**src/rtl/reflet_periph_pkg.sv**
```systemverilog
// Shared types and constants for the Reflet peripheral bus and its watchdog.
// Status register offsets are relative to the end of the slot region.
package reflet_periph_pkg;

  typedef enum logic [1:0] {
    IDLE,
    ACCESS,
    DONE
  } bus_state_t;

  localparam int ERR_ADDR_OFS   = 0;
  localparam int ERR_STAT_OFS   = 1;
  localparam int STAT_FLAG_BIT  = 0;
  localparam int STAT_COUNT_LSB = 1;
  localparam int ERR_COUNT_W    = 8;

endpackage

```
**src/rtl/reflet_bus_watchdog.sv**
```systemverilog
// Access wait counter with timeout detection, plus the saturating error counter
// that feeds the count field of the error status register.
module reflet_bus_watchdog
  import reflet_periph_pkg::*;
#(
  parameter int timeout_cycles = 15
) (
  input  logic                   clk,
  input  logic                   reset,
  input  logic                   wait_clear,
  input  logic                   wait_en,
  output logic                   timed_out,
  input  logic                   err_inc,
  input  logic                   err_clear,
  output logic [ERR_COUNT_W-1:0] err_count
);

  logic [7:0] wait_cnt;

  always_ff @(posedge clk) begin
    if (reset || wait_clear) begin
      wait_cnt <= '0;
    end else if (wait_en) begin
      wait_cnt <= wait_cnt + 8'd1;
    end
  end

  // Fires in the access cycle whose increment brings the count to timeout_cycles.
  assign timed_out = wait_en && (wait_cnt == 8'(timeout_cycles - 1));

  always_ff @(posedge clk) begin
    if (reset || err_clear) begin
      err_count <= '0;
    end else if (err_inc && (err_count != '1)) begin
      err_count <= err_count + 1'b1;
    end
  end

endmodule

```
**src/rtl/reflet_peripheral_bus.sv**
```systemverilog
// Peripheral interconnect: decodes a CPU window into uniform slots, waits for
// the selected slot's ready, and aborts slow accesses into two status registers.
module reflet_peripheral_bus
  import reflet_periph_pkg::*;
#(
  parameter int                        wordsize       = 16,
  parameter int                        base_addr_size = 16,
  parameter logic [base_addr_size-1:0] base_addr      = 16'hFF00,
  parameter int                        slot_count     = 8,
  parameter int                        slot_addr_bits = 3,
  parameter int                        timeout_cycles = 15
) (
  input  logic                           clk,
  input  logic                           reset,
  input  logic                           enable,
  input  logic [base_addr_size-1:0]      addr,
  input  logic [wordsize-1:0]            data_in,
  input  logic                           write_en,
  output logic [wordsize-1:0]            data_out,
  output logic                           ready,
  output logic                           bus_error,
  output logic [slot_count-1:0]          slot_sel,
  output logic [slot_addr_bits-1:0]      slot_addr,
  output logic [wordsize-1:0]            slot_wdata,
  output logic                           slot_we,
  input  logic [slot_count*wordsize-1:0] slot_rdata,
  input  logic [slot_count-1:0]          slot_ready
);

  localparam int S     = slot_count << slot_addr_bits;
  localparam int IDX_W = (slot_count > 1) ? $clog2(slot_count) : 1;
  localparam logic [base_addr_size:0]   SLOT_LIMIT   = (base_addr_size + 1)'(S);
  localparam logic [base_addr_size-1:0] ERR_ADDR_OFF = base_addr_size'(S + ERR_ADDR_OFS);
  localparam logic [base_addr_size-1:0] ERR_STAT_OFF = base_addr_size'(S + ERR_STAT_OFS);

  bus_state_t                  state, state_next;
  logic [base_addr_size-1:0]   offset, req_offset;
  logic                        slot_hit, err_addr_hit, err_stat_hit, hit;
  logic [IDX_W-1:0]            slot_idx, sel_idx;
  logic                        slot_done, timed_out, err_flag;
  logic [ERR_COUNT_W-1:0]      err_count;
  logic [wordsize-1:0]         err_addr, err_stat;

  // Wrapping subtraction makes addresses below base_addr look huge, so they never hit.
  assign offset       = addr - base_addr;
  assign slot_hit     = enable && ({1'b0, offset} < SLOT_LIMIT);
  assign err_addr_hit = enable && (offset == ERR_ADDR_OFF);
  assign err_stat_hit = enable && (offset == ERR_STAT_OFF);
  assign hit          = slot_hit || err_addr_hit || err_stat_hit;
  assign slot_idx     = IDX_W'(offset >> slot_addr_bits);
  assign slot_done    = (state == ACCESS) && slot_ready[sel_idx];

  always_comb begin
    err_stat = '0;
    err_stat[STAT_FLAG_BIT] = err_flag;
    err_stat[STAT_COUNT_LSB +: ERR_COUNT_W] = err_count;
  end

  reflet_bus_watchdog #(
    .timeout_cycles(timeout_cycles)
  ) u_watchdog (
    .clk       (clk),
    .reset     (reset),
    .wait_clear(state != ACCESS),
    .wait_en   (state == ACCESS),
    .timed_out (timed_out),
    .err_inc   (timed_out && !slot_done),
    .err_clear ((state == IDLE) && err_stat_hit && write_en),
    .err_count (err_count)
  );

  always_ff @(posedge clk) begin
    if (reset) state <= IDLE;
    else       state <= state_next;
  end

  always_comb begin
    state_next = state;
    ready      = 1'b0;
    case (state)
      IDLE: begin
        ready = !hit;
        if (slot_hit)                          state_next = ACCESS;
        else if (err_addr_hit || err_stat_hit) state_next = DONE;
      end
      ACCESS: begin
        if (slot_done || timed_out) state_next = DONE;
      end
      DONE: begin
        ready      = 1'b1;
        state_next = IDLE;
      end
      default: state_next = IDLE;
    endcase
  end

  always_ff @(posedge clk) begin
    if (reset) begin
      data_out   <= '0;
      bus_error  <= 1'b0;
      slot_sel   <= '0;
      slot_addr  <= '0;
      slot_wdata <= '0;
      slot_we    <= 1'b0;
      sel_idx    <= '0;
      req_offset <= '0;
      err_addr   <= '0;
      err_flag   <= 1'b0;
    end else begin
      bus_error <= 1'b0;
      case (state)
        IDLE: begin
          data_out <= '0;
          if (slot_hit) begin
            sel_idx    <= slot_idx;
            req_offset <= offset;
            slot_addr  <= offset[slot_addr_bits-1:0];
            slot_wdata <= data_in;
            slot_we    <= write_en;
            slot_sel   <= slot_count'(1) << slot_idx;
          end else if (err_addr_hit && !write_en) begin
            data_out <= err_addr;
          end else if (err_stat_hit) begin
            if (write_en) err_flag <= 1'b0;
            else          data_out <= err_stat;
          end
        end
        ACCESS: begin
          // A ready arriving in the timeout cycle still counts as a normal completion.
          if (slot_done) begin
            data_out <= slot_we ? '0 : slot_rdata[int'(sel_idx)*wordsize +: wordsize];
            slot_sel <= '0;
            slot_we  <= 1'b0;
          end else if (timed_out) begin
            data_out  <= '0;
            err_addr  <= wordsize'(req_offset);
            err_flag  <= 1'b1;
            bus_error <= 1'b1;
            slot_sel  <= '0;
            slot_we   <= 1'b0;
          end
        end
        default: ;
      endcase
    end
  end

endmodule

```
**config.mk**
```make
export PLATFORM = asap7
export DESIGN_NAME = reflet_peripheral_bus
export DESIGN_NICKNAME = d
export VERILOG_FILES = /design/src/rtl/reflet_periph_pkg.sv /design/src/rtl/reflet_bus_watchdog.sv /design/src/rtl/reflet_peripheral_bus.sv
export SDC_FILE = /design/constraint.sdc
export NUM_CORES = 1
export LEC_CHECK = 0
export BUFFER_PORTS_ARGS = -buffer_cell BUFx2_ASAP7_75t_R
export CAP_MARGIN = 0
export CORE_ASPECT_RATIO = 1.5
export CORE_MARGIN = 1.5
export CORE_UTILIZATION = 53
export CORNER = BC
export DETAILED_ROUTE_END_ITERATION = 8
export GPL_ROUTABILITY_DRIVEN = 0
export HOLD_SLACK_MARGIN = 12.0
export PLACE_DENSITY = 0.83
export SLEW_MARGIN = 20
export SYNTH_ARGS = -nofsm -noshare
export SYNTH_HDL_FRONTEND = slang
export SYNTH_SLANG_ARGS = --single-unit
```
**constraint.sdc**
```tcl
# times in ps, capacitances in fF
create_clock -name clk -period 260 [get_ports clk]
set_input_delay 13 -clock clk [delete_from_list [all_inputs] [get_ports clk]]
set_output_delay 13 -clock clk [all_outputs]
set_load 3 [all_outputs]
```
# --- Yosys cells after proc, flatten, opt, wreduce, memory -nomap -nowiden ---
# Index checks and enable logic that the tools add are counted.
op_classes:
  magnitude_cmp: 2
  bitwise: 2
  add_sub_neg: 3
  n_shift: 2
  n_reduce_logical: 28
  muxes: 31
  n_eq_ne: 17
op_table:
  columns: ["operator", "count"]
  rows:
  - ["128-bit by 8-bit variable part select with 16-bit output", 1]
  - ["16-bit 2-to-1 mux", 5]
  - ["16-bit by 7-bit equality test with 1-bit output (second input constant)", 2]
  - ["16-bit one-hot mux with 2 select lines", 1]
  - ["8-bit 2-to-1 mux", 3]
  - ["9-bit 2-to-1 mux", 2]
  - ["8-bit by 1-bit adder with 8-bit output (second input constant)", 2]
  - ["16-bit by 7-bit less-than comparator with 1-bit output (second input constant)", 1]
  - ["2-bit inequality test (second input constant)", 8]
  - ["8-bit one-hot mux with 2 select lines", 1]
  - ["16-bit subtractor (second input constant)", 1]
  - ["1-bit 2-to-1 mux", 11]
  - ["1-bit logical AND", 10]
  - ["8-bit by 4-bit equality test with 1-bit output (second input constant)", 1]
  - ["8-bit inequality test (second input constant)", 1]
  - ["1-bit by 3-bit left shift with 8-bit output (first input constant)", 1]
  - ["7-bit AND reduction", 1]
  - ["1-bit logical OR", 6]
  - ["2-bit 2-to-1 mux", 3]
  - ["1-bit one-hot mux with 2 select lines", 3]
  - ["2-bit AND reduction", 3]
  - ["3-bit AND reduction", 2]
  - ["3-bit by 4-bit less-than comparator with 1-bit output (second input constant)", 1]
  - ["2-bit one-hot mux with 2 select lines", 1]
  - ["11 further kinds", 14]
totals:
  elab_cells: 98
  ff_bits: 99

# --- Logic depth before layout (Yosys ltp) ---
# Gate-level depths: netlist (run 1).
depth:
  ltp_word: 7
  depth_mapped: 9

# --- Cells and area by module ---
# From an unflattened synthesis (run 1), not the netlist that was laid out.
hier_totals:
  cells_unflattened: 704
  hier_area_um2: 84.477
modules_own_cells:
  columns: ["module", "seq_area_each_um2", "cells_each", "instances", "area_per_inst_um2"]
  rows:
  - ["reflet_peripheral_bus", 22.453, 623, 1, 73.877]
  - ["reflet_bus_watchdog", 4.666, 81, 1, 10.600]

# --- Worst setup path after synthesis (run 1) ---
# No wires, ideal clock.
synth_path:
  path_kind: "reg-to-reg"
  startpoint: "register, netlist name req_offset[5]"
  endpoint: "register data_out[0]"
  stages_incl_launch_ff: 10
  required_time_ps: 244.7
  path_slack_ps: 45.1
  period_less_slack_ps: 214.9
  setup_time_ps: 15.3
  t_arrival_ps: 199.6
  path_cell_list: "DFFHQNx1 > BUFx6f > NOR2x1 > OA211x2 > AO21x2 > BUFx6f > BUFx6f > OR5x1 > OAI21x1 > OA211x2"
synth_lines:
  columns: ["element", "line_no", "text"]
  rows:
  - ["to (signal assigned)", "reflet_peripheral_bus.sv:122", "data_out <= err_addr;"]
  - ["to (signal assigned)", "reflet_peripheral_bus.sv:125", "else data_out <= err_stat;"]
  - ["to (signal assigned)", "reflet_peripheral_bus.sv:131", "data_out <= slot_we ? '0 : slot_rdata[int'(sel_idx)*wordsize +: wordsize];"]
  - ["to (decl)", "reflet_peripheral_bus.sv:19", "output logic [wordsize-1:0] data_out,"]

==> summary.txt, run 1 <==
Layout
  – Register Area: 27.1 um^2
  – Diode count: 0
  – Syn-to-layout area delta: 28.0%
  – Layout cell share with drive strength beyond 1: between 50% and 60%
  – Non-Filler Instances: 1,073
  – Fillers: 791
  – Final net count: between 1k and 1.5k
  – Area occupied by multi-input gates: 49.0 um^2

Placed design
  – Pre-CTS setup slack: 15.2 ps
  – DP HPWL: 1660 um
  – Inst Count DP: 990
  – Buffers on Ports: 217

Yosys
  – Ys async rst share: 0%
  – Synth top area cells: DFFHQNx1 32%, OA211x2 10%, AOI211x1 9.5%
  – Syn Inst Count: 693
  – Synth cell types: 35
  – Synth area leader: DFFHQNx1
  – Sequential area share after synthesis: 31.9%
  – Mapped Area: 85.0 um^2
  – Synth Area per Inst: approximately 0.12 um^2
  – Synth cell count leaders: 93 x DFFHQNx1, 78 x INVx1, 76 x OA211x2
  – Predominant post-synthesis flop cell: DFFHQNx1
  – Synth Register Bits: 93
  – Post-synth top area share: a little under a third
  – Ys Warns: 1
  – Mapped Nets: 865
  – Top-count cell post-synth: DFFHQNx1

Global route
  – Total global routing overflow: 0
  – Gr busiest metal: M2
  – All-layer global routing usage: 10.3%
  – GR Layer Usage M2: 21.5%
  – M4 usage: 5.46%
  – M3 usage: 19.9%
  – Largest net degree at the start of global routing: 40
  – First-pass GRT wire length: 3380 um
  – Vias in the first global route: 6,943

Worst setup path
  – Worst endpoint required time: 308 ps
  – Endpoint type of the worst setup path: flip-flop
  – CP Max Fanout: 25
  – CP bufs+invs: 2
  – Reg-to-Reg End: err_flag$_SDFFE_PP0P_
  – Cell Chain, Critical Path: INVx3, OAI21x1, AO21x2, OAI21x1, BUFx6f, AO32x1, AO32x1
  – Worst Reg-to-Reg Cells: 7
  – Launch point of the critical path: req_offset[4]$_SDFFE_PP0P_
  – Reg2reg setup slack: 14 ps
  – Critical path's top delay family: compound AO/OA/AOI/OAI gates
  – Reg2reg start: req_offset[4]$_SDFFE_PP0P_
  – CP Class: reg -> reg
  – Critical path depth: 7
  – Worst setup path end: err_flag$_SDFFE_PP0P_
  – Worst Path Arrival: 294 ps
  – Critical Path Source Type: flip-flop
  – Slowest cell on the critical path: DFFHQNx1
  – Slowest stage delay, CP: 65 ps

STA
  – RSZ-0062 raised after global routing: no
  – Max transition margin: 68.1%
  – Count of final hold-check violations: 0
  – TNS Setup: 0 ps
  – Fin crit period: 246 ps
  – Slew Viols, Final: 0
  – Final worst slack: ~14 ps
  – Slew @ Worst Pin: 102 ps
  – Tcrit/Tclk final: 94.7%
  – Final setup viols: 0
  – Clock Skews: 3.90 ps
  – Final hold slack: around 17 ps
  – Max Freq: 4060 MHz

Drt
  – Final wirelength: 2170 um
  – Antenna Nets Post-Route: 0
  – Residual DRC count: 0
  – DR vias: 7,256
  – WL/cell: about 2.0 um
  – Iteration-0 DRC Markers: 167
  – Via density: 6.76
  – DR pass1 iterations: 4

Clock network
  – Clk sink count: 93
  – H-tree depth: 3
  – Clock slew at reported path FFs: 21 ps
  – CTS Root Cell: BUFx4
  – CTS tree: built
  – CTS resizes: 0
  – CTS Buf Count: 9
  – Clk Latency, worst-skew pair: 50 ps
  – Clock Path Buffers: 2

Hold path
  – Hold WC Path Type: in -> reg

Power
  – PwrDens: 10,300 nW/um^2
  – P_leak: 70.4 nW
  – VDD IR max: 0.0106 V

Flow run
  – MaxCap Viol Count: 0

Die
  – Io pins: 218
  – Core Region: 159 um^2
  – Die ar.: 247 um^2
  – Chip width: about 13 um
  – DIE HEIGHT: 18.5 um
  – Num rows: between 50 and 60
  – Initial core utilization: about 54%

Outcome
  – Status: finished clean
[cells by family (layout without fill, tap and decap cells)]
| logic type | after synthesis | count (layout) | synth area share [%] |
|---|---|---|---|
| compound gates | 206 | 206 | 29.7 |
| simple gates | 249 | 249 | 27.4 |
| buf+inv | 142 | 408 | 10.5 |
| xor+xnor | 3 | 3 | 0.566 |
| flops | 93 | 93 | 31.9 |
[worst register-to-register path, stage by stage, from the launching register on]
cell	delay (ps)
DFFHQNx1	65
INVx3	31
OAI21x1	21
AO21x2	36
OAI21x1	14
BUFx6f	23
AO32x1	32
AO32x1	23
[through the flow]
step                      cell area (um^2)  total power [mW]  utilization [%]
after floorplan                       85.0             0.619                -
after global placement                 101             0.680             63.9
after detailed placement               101             0.681             63.9
after CTS                              109              1.12             68.6
after global routing                   109              1.14             68.6
final                                  109              1.12             68.6
[registers in the layout, summed over array words and instances, names as in the netlist]
| signal | cells |
|---|---|
| data_out | 16 |
| err_addr | 16 |
| slot_wdata | 16 |
| req_offset | 14 |
| slot_sel | 8 |
| u_watchdog.err_count | 8 |
| u_watchdog.wait_cnt | 8 |
| slot_addr | 2 |
| state | 2 |
| bus_error | 1 |
| err_flag | 1 |
| slot_we | 1 |
[where the power goes]
| group | leakage, nW | switching, mW | total, mW | internal (mW) |
|---|---|---|---|---|
| Sequential | 15.4 | 0.000165 | 0.535 | 0.535 |
| Clock | 2.25 | 0.194 | 0.440 | 0.246 |
| Combinational | 52.8 | 0.0511 | 0.140 | 0.0889 |
[final cells by class]
class | count | share of cell area [%]
clock buffers | 13 | 2.12
clock inverters | 2 | 0.174
inverters | 81 | 3.31
multi-input cells | 458 | 45.0
flip-flops and latches | 93 | 24.9
well taps | 114 | 3.05
repair buffers | 312 | 21.4
[worst min path at each step]
stage	from	to	slack, ps	cells after the start
floorplan	write_en	slot_we$_SDFFE_PP0P_	18	1
global placement	write_en	slot_we$_SDFFE_PP0P_	33	2
detailed placement	write_en	slot_we$_SDFFE_PP0P_	33	2
CTS	write_en	slot_we$_SDFFE_PP0P_	15	5
global route	addr[4]	req_offset[4]$_SDFFE_PP0P_	16	4
finish	addr[4]	req_offset[4]$_SDFFE_PP0P_	17	4
[cells in the final DEF, fill, tap and decap left out, types with 6 or more instances in the layout]
cell,Yosys,final
AO21x1,50,50
OR3x1,30,30
AND4x1,10,10
OAI21x1,8,8
DFFHQNx1,93,93
AND2x2,43,43
AND5x1,8,8
OA211x2,76,76
BUFx3,4,24
AOI211x1,46,46
BUFx4,0,9
OR2x2,40,40
NOR2x1,16,16
OA21x2,11,11
BUFx2,45,286
OR5x1,17,17
AOI21x1,6,6
NAND2x1,43,43
INVx1,78,78
AND3x1,32,32
[repair_timing]
| item | CTS | global route |
|---|---|---|
| hold endpoints to repair | 44 | 0 |
| hold buffers | 68 | 0 |
| setup buffers | 0 | 0 |
[layer usage]
| metal | vias to the layer above | wire (um) |
|---|---|---|
| M1 | 2973 | - |
| M2 | 3702 | 748 |
| M3 | 485 | 994 |
| M4 | 96 | 304 |
| M5 | 0 | 122 |
| M6 | 0 | 0 |
| M7 | - | 0 |
Note: power is estimated with default switching activity, not from simulation.
==> inputs of run 2 (changes only) <==
- CORE_UTILIZATION: 53 -> 48
- PLACE_DENSITY: 0.83 -> 0.79
- clock period: 260 -> 200 ps (I/O delays scaled with it)
==> summary.txt, run 2 (synthesis results as in run 1) <==
Outcome
  – Status: complete, but fails checks
  – Violated checks: setup timing

Placed design
  – DP HPWL: 1810 um
  – Buffers on Ports: about 220
  – Pre-CTS setup slack: -13.5 ps

Layout
  – Diode count: 0
  – Final net count: 1,194
  – Largest regs: data_out: 16 flops, err_addr: 16 flops, slot_wdata: 16 flops
  – Commonest non-fill, non-tap cells in the layout: 286 x BUFx2, 92 x DFFHQNx1, 78 x INVx1, 76 x OA211x2, 66 x BUFx3
  – Commonest non-fill, non-tap cell in the layout: BUFx2
  – Syn-to-layout area delta: 36.9%
  – Layout cell share with drive strength beyond 1: 56.6%

Worst setup path
  – CP Max Fanout: 6
  – Slowest cell on the critical path: DFFHQNx1
  – Endpoint type of the worst setup path: flip-flop
  – Most frequent CP cell: BUFx6f
  – Critical path's top delay family: compound AO/OA/AOI/OAI gates
  – CP bufs+invs: 3
  – Slowest stage delay, CP: approximately 48 ps
  – Cell Chain, Critical Path: BUFx6f, NAND2x1, OA211x2, AO21x2, BUFx6f, BUFx6f, OR5x1, AND3x1, AOI211x1
  – Worst Path Arrival: 250 ps
  – CP Class: reg -> reg
  – Critical Path Source Type: flip-flop
  – Worst endpoint required time: 236 ps

Global route
  – Total global routing overflow: 0
  – Vias in the first global route: 7,310
  – Largest net degree at the start of global routing: 31
  – First-pass GRT wire length: 3600 um
  – All-layer global routing usage: 10.2%

Drt
  – WL/cell: ~2.0 um
  – Via density: between 6 and 7
  – DR pass1 iterations: 4
  – DR vias: 7,632
  – M3 wire len: 1100 um
  – Iteration-0 DRC Markers: 88
  – M4 WL: 296 um
  – Residual DRC count: 0
  – M2 Wirelength: 801 um
  – Final wirelength: 2330 um
  – Antenna Nets Post-Route: 0

Flow run
  – MaxCap Viol Count: 0

Clock network
  – CTS Buf Count: 9
  – Clk sink count: 93
  – CTS Root Cell: BUFx4
  – CTS tree: built
  – H-tree depth: 3
  – Clk Latency, worst-skew pair: 51 ps
  – Clock Path Buffers: 2
  – Clock slew at reported path FFs: between 20 and 25 ps

Die
  – DIE HEIGHT: 19.3 um
  – Num rows: 59
  – Core Region: 173 um^2
  – Initial core utilization: between 40% and 50%
  – Die ar.: 268 um^2
  – Io pins: 218
  – Chip width: 13.9 um

STA
  – Final setup viols: 42
  – Tcrit/Tclk final: 107%
  – Final worst slack: -14.4 ps
  – Clock Skews: 4.19 ps
  – Count of final hold-check violations: 0
  – Fin crit period: around 210 ps
  – Max Freq: roughly 4700 MHz
  – Slew @ Worst Pin: 73.3 ps
  – RSZ-0062 raised after global routing: yes
  – Slew Viols, Final: 0
  – Max transition margin: 77.1%

Hold path
  – Hold WC Path Type: in -> reg

Power
  – P_leak: 81.7 nW
  – Total power: 1.45 mW
  – PwrDens: 12,500 nW/um^2
  – VDD IR max: just over 0.009 V
==> run 2: changes by cell type in the layout (fill, tap and decap cells not counted) <==
cell	previous run	this run
DFFHQNx2	0	1
DFFHQNx1	93	92
INVx5	0	2
AO21x2	1	3
CKINVDCx5p33	0	1
BUFx6f	3	26
INVx6	1	0
BUFx12	0	1
AO21x1	50	48
BUFx3	24	66
BUFx4f	0	2
BUFx24	3	2
INVx2	2	1
==> run 2: cell type report <==
| cell class | count | area [um^2] |
|---|---|---|
| Clock buffer | 13 | 2.14 |
| Sequential cell | 93 | 27.1 |
| Multi-Input combinational cell | 458 | 49.0 |
| Tap cell | 118 | 3.44 |
| Inverter | 81 | 3.62 |
| Fill cell | 831 | 56.5 |
| Timing Repair Buffer | 379 | 30.5 |
| Clock inverter | 3 | 0.525 |
==> run 2: worst min-delay path: cells and delay by family <==
kind | cells | cell delay (ps)
buffers and inverters | 4 | 57
AO/OA/AOI/OAI | 1 | 8
==> run 2: timing repair <==
item | in CTS | in global routing
pin swaps | 18 | 13
setup buffers | 10 | 2
cloned | 3 | 0
setup endpoints to repair | 38 | 52
hold buffers | 69 | 0
hold endpoints to repair | 47 | 0
resized for setup | 17 | 4
==> run 2: final timing paths <==
kind	startpoint	slack (ps)	endpoint	depth (start not counted)
worst max register to register	req_offset[4]$_SDFFE_PP0P_	-14	data_out[3]$_SDFFE_PP0P_	9
worst max-delay path	req_offset[4]$_SDFFE_PP0P_	-14	data_out[3]$_SDFFE_PP0P_	9
worst min-delay path	reset	13	slot_sel[0]$_SDFFE_PP0P_	5
worst min register to register	u_watchdog.err_count[7]$_SDFFE_PP0P_	40	u_watchdog.err_count[7]$_SDFFE_PP0P_	1
==> run 2: where the power goes <==
part / switching (mW) / internal (mW) / total (mW)
Clock: 0.264 / 0.299 / 0.563
Combinational: 0.0703 / 0.124 / 0.194
Sequential: 0.000187 / 0.696 / 0.696
==> run 2: metal layers <==
layer  global-route usage (%)  part of all wire [%]
M6                          0                     0
M3                       21.4                    47
M7                          0                     0
M2                       20.6                    34
M5                       3.41                   5.6
M4                       4.52                    13
==> run 2: per-stage QoR <==
stage / TNS [ps] / utilization [%] / instance area [um^2] / hold WS (ps) / cells
global route: -601 / 67.3 / 116 / 14.4 / 1145
global placement: -197 / 61.6 / 107 / 29.9 / 1045
detailed placement: -325 / 61.6 / 107 / 30.2 / 1045
floorplan: -292 / - / 85.1 / 15.2 / 693
CTS: -351 / 67.1 / 116 / 12.7 / 1143
finish: -392 / 67.3 / 116 / 13.2 / 1145
==> inputs of run 3 (changes only) <==
- PLACE_DENSITY: 0.79 -> 0.8
- SYNTH_HIERARCHICAL: not set -> 1
- SYNTH_MINIMUM_KEEP_SIZE: not set -> 0
==> summary.txt, run 3 <==
Layout
  – Final net count: ~1.2k
  – Syn-to-layout area delta: 36.7%
  – Diode count: 0
  – Layout cell share with drive strength beyond 1: 57.3%
  – Commonest non-fill, non-tap cell in the layout: BUFx2
  – Largest regs: data_out: 16 flops, err_addr: 16 flops, slot_wdata: 16 flops
  – Register Area: roughly 27 um^2
  – Fillers: approximately 840
  – Commonest non-fill, non-tap cells in the layout: 308 x BUFx2, 93 x DFFHQNx1, 81 x AO21x1, 80 x OA211x2, 77 x INVx1
  – Area occupied by multi-input gates: 49.8 um^2

Drt
  – M2 Wirelength: ~740 um
  – Residual DRC count: 0
  – Final wirelength: 2410 um
  – Iteration-0 DRC Markers: approximately 140
  – M3 wire len: 1200 um
  – DR pass1 iterations: 4
  – DR vias: 7,901
  – M4 WL: about 320 um
  – Antenna Nets Post-Route: 0
  – Highest routed layer: M5
  – WL/cell: 2.08 um
  – Via density: 6.83

Die
  – Chip width: 13.8 um
  – Initial core utilization: about half
  – Io pins: about 220
  – Num rows: 59
  – Core Region: 172 um^2
  – DIE HEIGHT: 19.2 um
  – Die ar.: 266 um^2

STA
  – Fin crit period: 235 ps
  – Final worst slack: -35.5 ps
  – Tcrit/Tclk final: 118%
  – Clock Skews: 5.47 ps
  – Max Freq: 4250 MHz
  – Slew Viols, Final: 0
  – RSZ-0062 raised after global routing: yes
  – Slew @ Worst Pin: 71.0 ps
  – Final setup viols: 54
  – Final hold slack: 11.6 ps
  – Max transition margin: between 70 and 80%
  – Count of final hold-check violations: 0

Global route
  – All-layer global routing usage: a little over 10%
  – Vias in the first global route: between 7k and 8k
  – Largest net degree at the start of global routing: 46
  – Total global routing overflow: 0
  – First-pass GRT wire length: approximately 3600 um

Yosys
  – Post-synthesis xor/xnor area fraction: 0.570%
  – Adder-Cell Fraction of Synth Area: 0%
  – Synth Area per Inst: 0.120 um^2
  – Synth cell types: 31
  – Predominant post-synthesis flop cell: DFFHQNx1
  – Ys Warns: 33
  – Synth top area cells: DFFHQNx1 32%, OA211x2 11%, AO21x1 8.6%
  – Mapped Area: 84.5 um^2
  – Synth cell count leaders: 93 x DFFHQNx1, 83 x AO21x1, 80 x OA211x2
  – Top-count cell post-synth: DFFHQNx1
  – Post-synthesis simple-gate area fraction: 27.1%
  – Syn Inst Count: a little over 700
  – Post-synth top area share: 32.1%
  – Synth Register Bits: 93
  – Sequential area share after synthesis: between 30% and 40%
  – Synth area leader: DFFHQNx1
  – Area fraction in compound gates after synthesis: roughly 31%
  – Largest family of logic cells by synthesized area: compound AO/OA/AOI/OAI gates
  – Ys async rst share: 0%
  – Mapped Nets: 876

Flow run
  – MaxCap Viol Count: 0

Worst setup path
  – Worst endpoint required time: 242 ps
  – Critical Path Source Type: flip-flop
  – Endpoint type of the worst setup path: flip-flop
  – Worst Path Arrival: 278 ps
  – CP Max Fanout: 7
  – CP Class: reg -> reg

Power
  – PwrDens: around 11,000 nW/um^2
  – Combinational Power Share: 15.7%
  – Clk pwr share: 31.5%
  – VDD IR max: 0.00552 V
  – Switching part of the total: 26.5%
  – Int Power: 0.967 mW
  – P_leak: about 80 nW
  – Psw: 0.349 mW
  – Flop pwr share: about 53%

Hold path
  – Hold WC Path Type: in -> reg

Clock network
  – CTS Root Cell: BUFx4
  – H-tree depth: 3
  – CTS Buf Count: 9
  – Clock Path Buffers: 2
  – Clk sink count: slightly above 90
  – CTS tree: built
  – Clk Latency, worst-skew pair: around 52 ps
  – Clock slew at reported path FFs: 23 ps

Placed design
  – DP HPWL: 1740 um
  – Pre-CTS setup slack: -38.9 ps
  – Buffers on Ports: 217

Outcome
  – Violated checks: setup timing
  – Status: complete, but fails checks
-- run 3: cell count changes after synthesis, moves of 9 or more --
cell	before	now
AND2x2	43	52
AO21x1	50	83
AOI211x1	46	20
AOI221x1	0	9
NAND2x1	43	62
OR2x2	40	30
OR3x1	30	14
-- run 3: power groups by stage --
stage               Sequential [mW]  Combinational [mW]  Clock, mW
floorplan                     0.724              0.0886          0
global placement              0.724               0.172          0
detailed placement            0.724               0.173          0
CTS                           0.695               0.204      0.413
global route                  0.695               0.214      0.431
finish                        0.695               0.206      0.414
-- run 3: path summary, 6_finish.rpt --
path | slack, ps | cells past startpoint | start | endpoint
hold reg to reg | 41 | 2 | req_offset[8]$_SDFFE_PP0P_ | req_offset[8]$_SDFFE_PP0P_
setup / recovery | -35 | 10 | state[0]$_SDFFE_PP0P_ | slot_we$_SDFFE_PP0P_
hold / removal | 12 | 5 | slot_rdata[115] | data_out[3]$_SDFFE_PP0P_
setup reg to reg | -35 | 10 | state[0]$_SDFFE_PP0P_ | slot_we$_SDFFE_PP0P_
-- run 3: routing by layer --
| metal | GRT usage [%] | vias to the layer above |
|---|---|---|
| M7 | 0 | - |
| M6 | 0 | 0 |
| M5 | 4.21 | 0 |
| M4 | 5.52 | 141 |
| M3 | 22.1 | 565 |
| M2 | 18.8 | 4074 |
| M1 | - | 3121 |
-- run 3: kinds of logic (layout without fill, tap and decap cells) --
group | Yosys count | count (layout)
AND/OR/NAND/NOR | 251 | 251
AO/OA/AOI/OAI | 219 | 219
buffers and inverters | 138 | 473
flip-flops | 93 | 93
XOR/XNOR | 3 | 3
-- run 3: cell type report --
cell class | count | area share, %
flip-flops and latches | 93 | 23.5
well taps | 118 | 2.98
clock buffers | 9 | 0.795
repair buffers | 375 | 25.7
inverters | 82 | 3.17
clock inverters | 7 | 0.795
multi-input cells | 473 | 43.1
-- run 3: repair_timing --
item / CTS / global route
setup endpoints to repair: 54 / 61
endpoints found under the hold margin: 48 / 0
gates cloned: 7 / 1
pin swaps: 16 / 12
gates resized for setup: 37 / 5
hold buffers: 91 / 0
setup buffers: 6 / 7
-- run 3: through the flow --
| step | std cells | total power, mW | TNS, ps | utilization, % | cell area (um^2) |
|---|---|---|---|---|---|
| final | 1157 | 1.32 | -1413 | 67.1 | 116 |
| after global routing | 1157 | 1.34 | -1736 | 67.1 | 116 |
| after CTS | 1150 | 1.31 | -1066 | 66.6 | 115 |
| after detailed placement | 1031 | 0.898 | -1392 | 60.5 | 104 |
| after global placement | 1031 | 0.896 | -1206 | 60.5 | 104 |
| after floorplan | 704 | 0.813 | -2273 | - | 85.2 |
-- run 3: critical path, cell delays in order (launching register included) --
cell and delay, ps:
DFFHQNx1 42, INVx1 13, NAND2x1 11, INVx2 8, AND5x1 26, AND4x1 30
OR3x1 14, AO21x2 26, BUFx6f 20, AND5x2 23, AO21x1 12
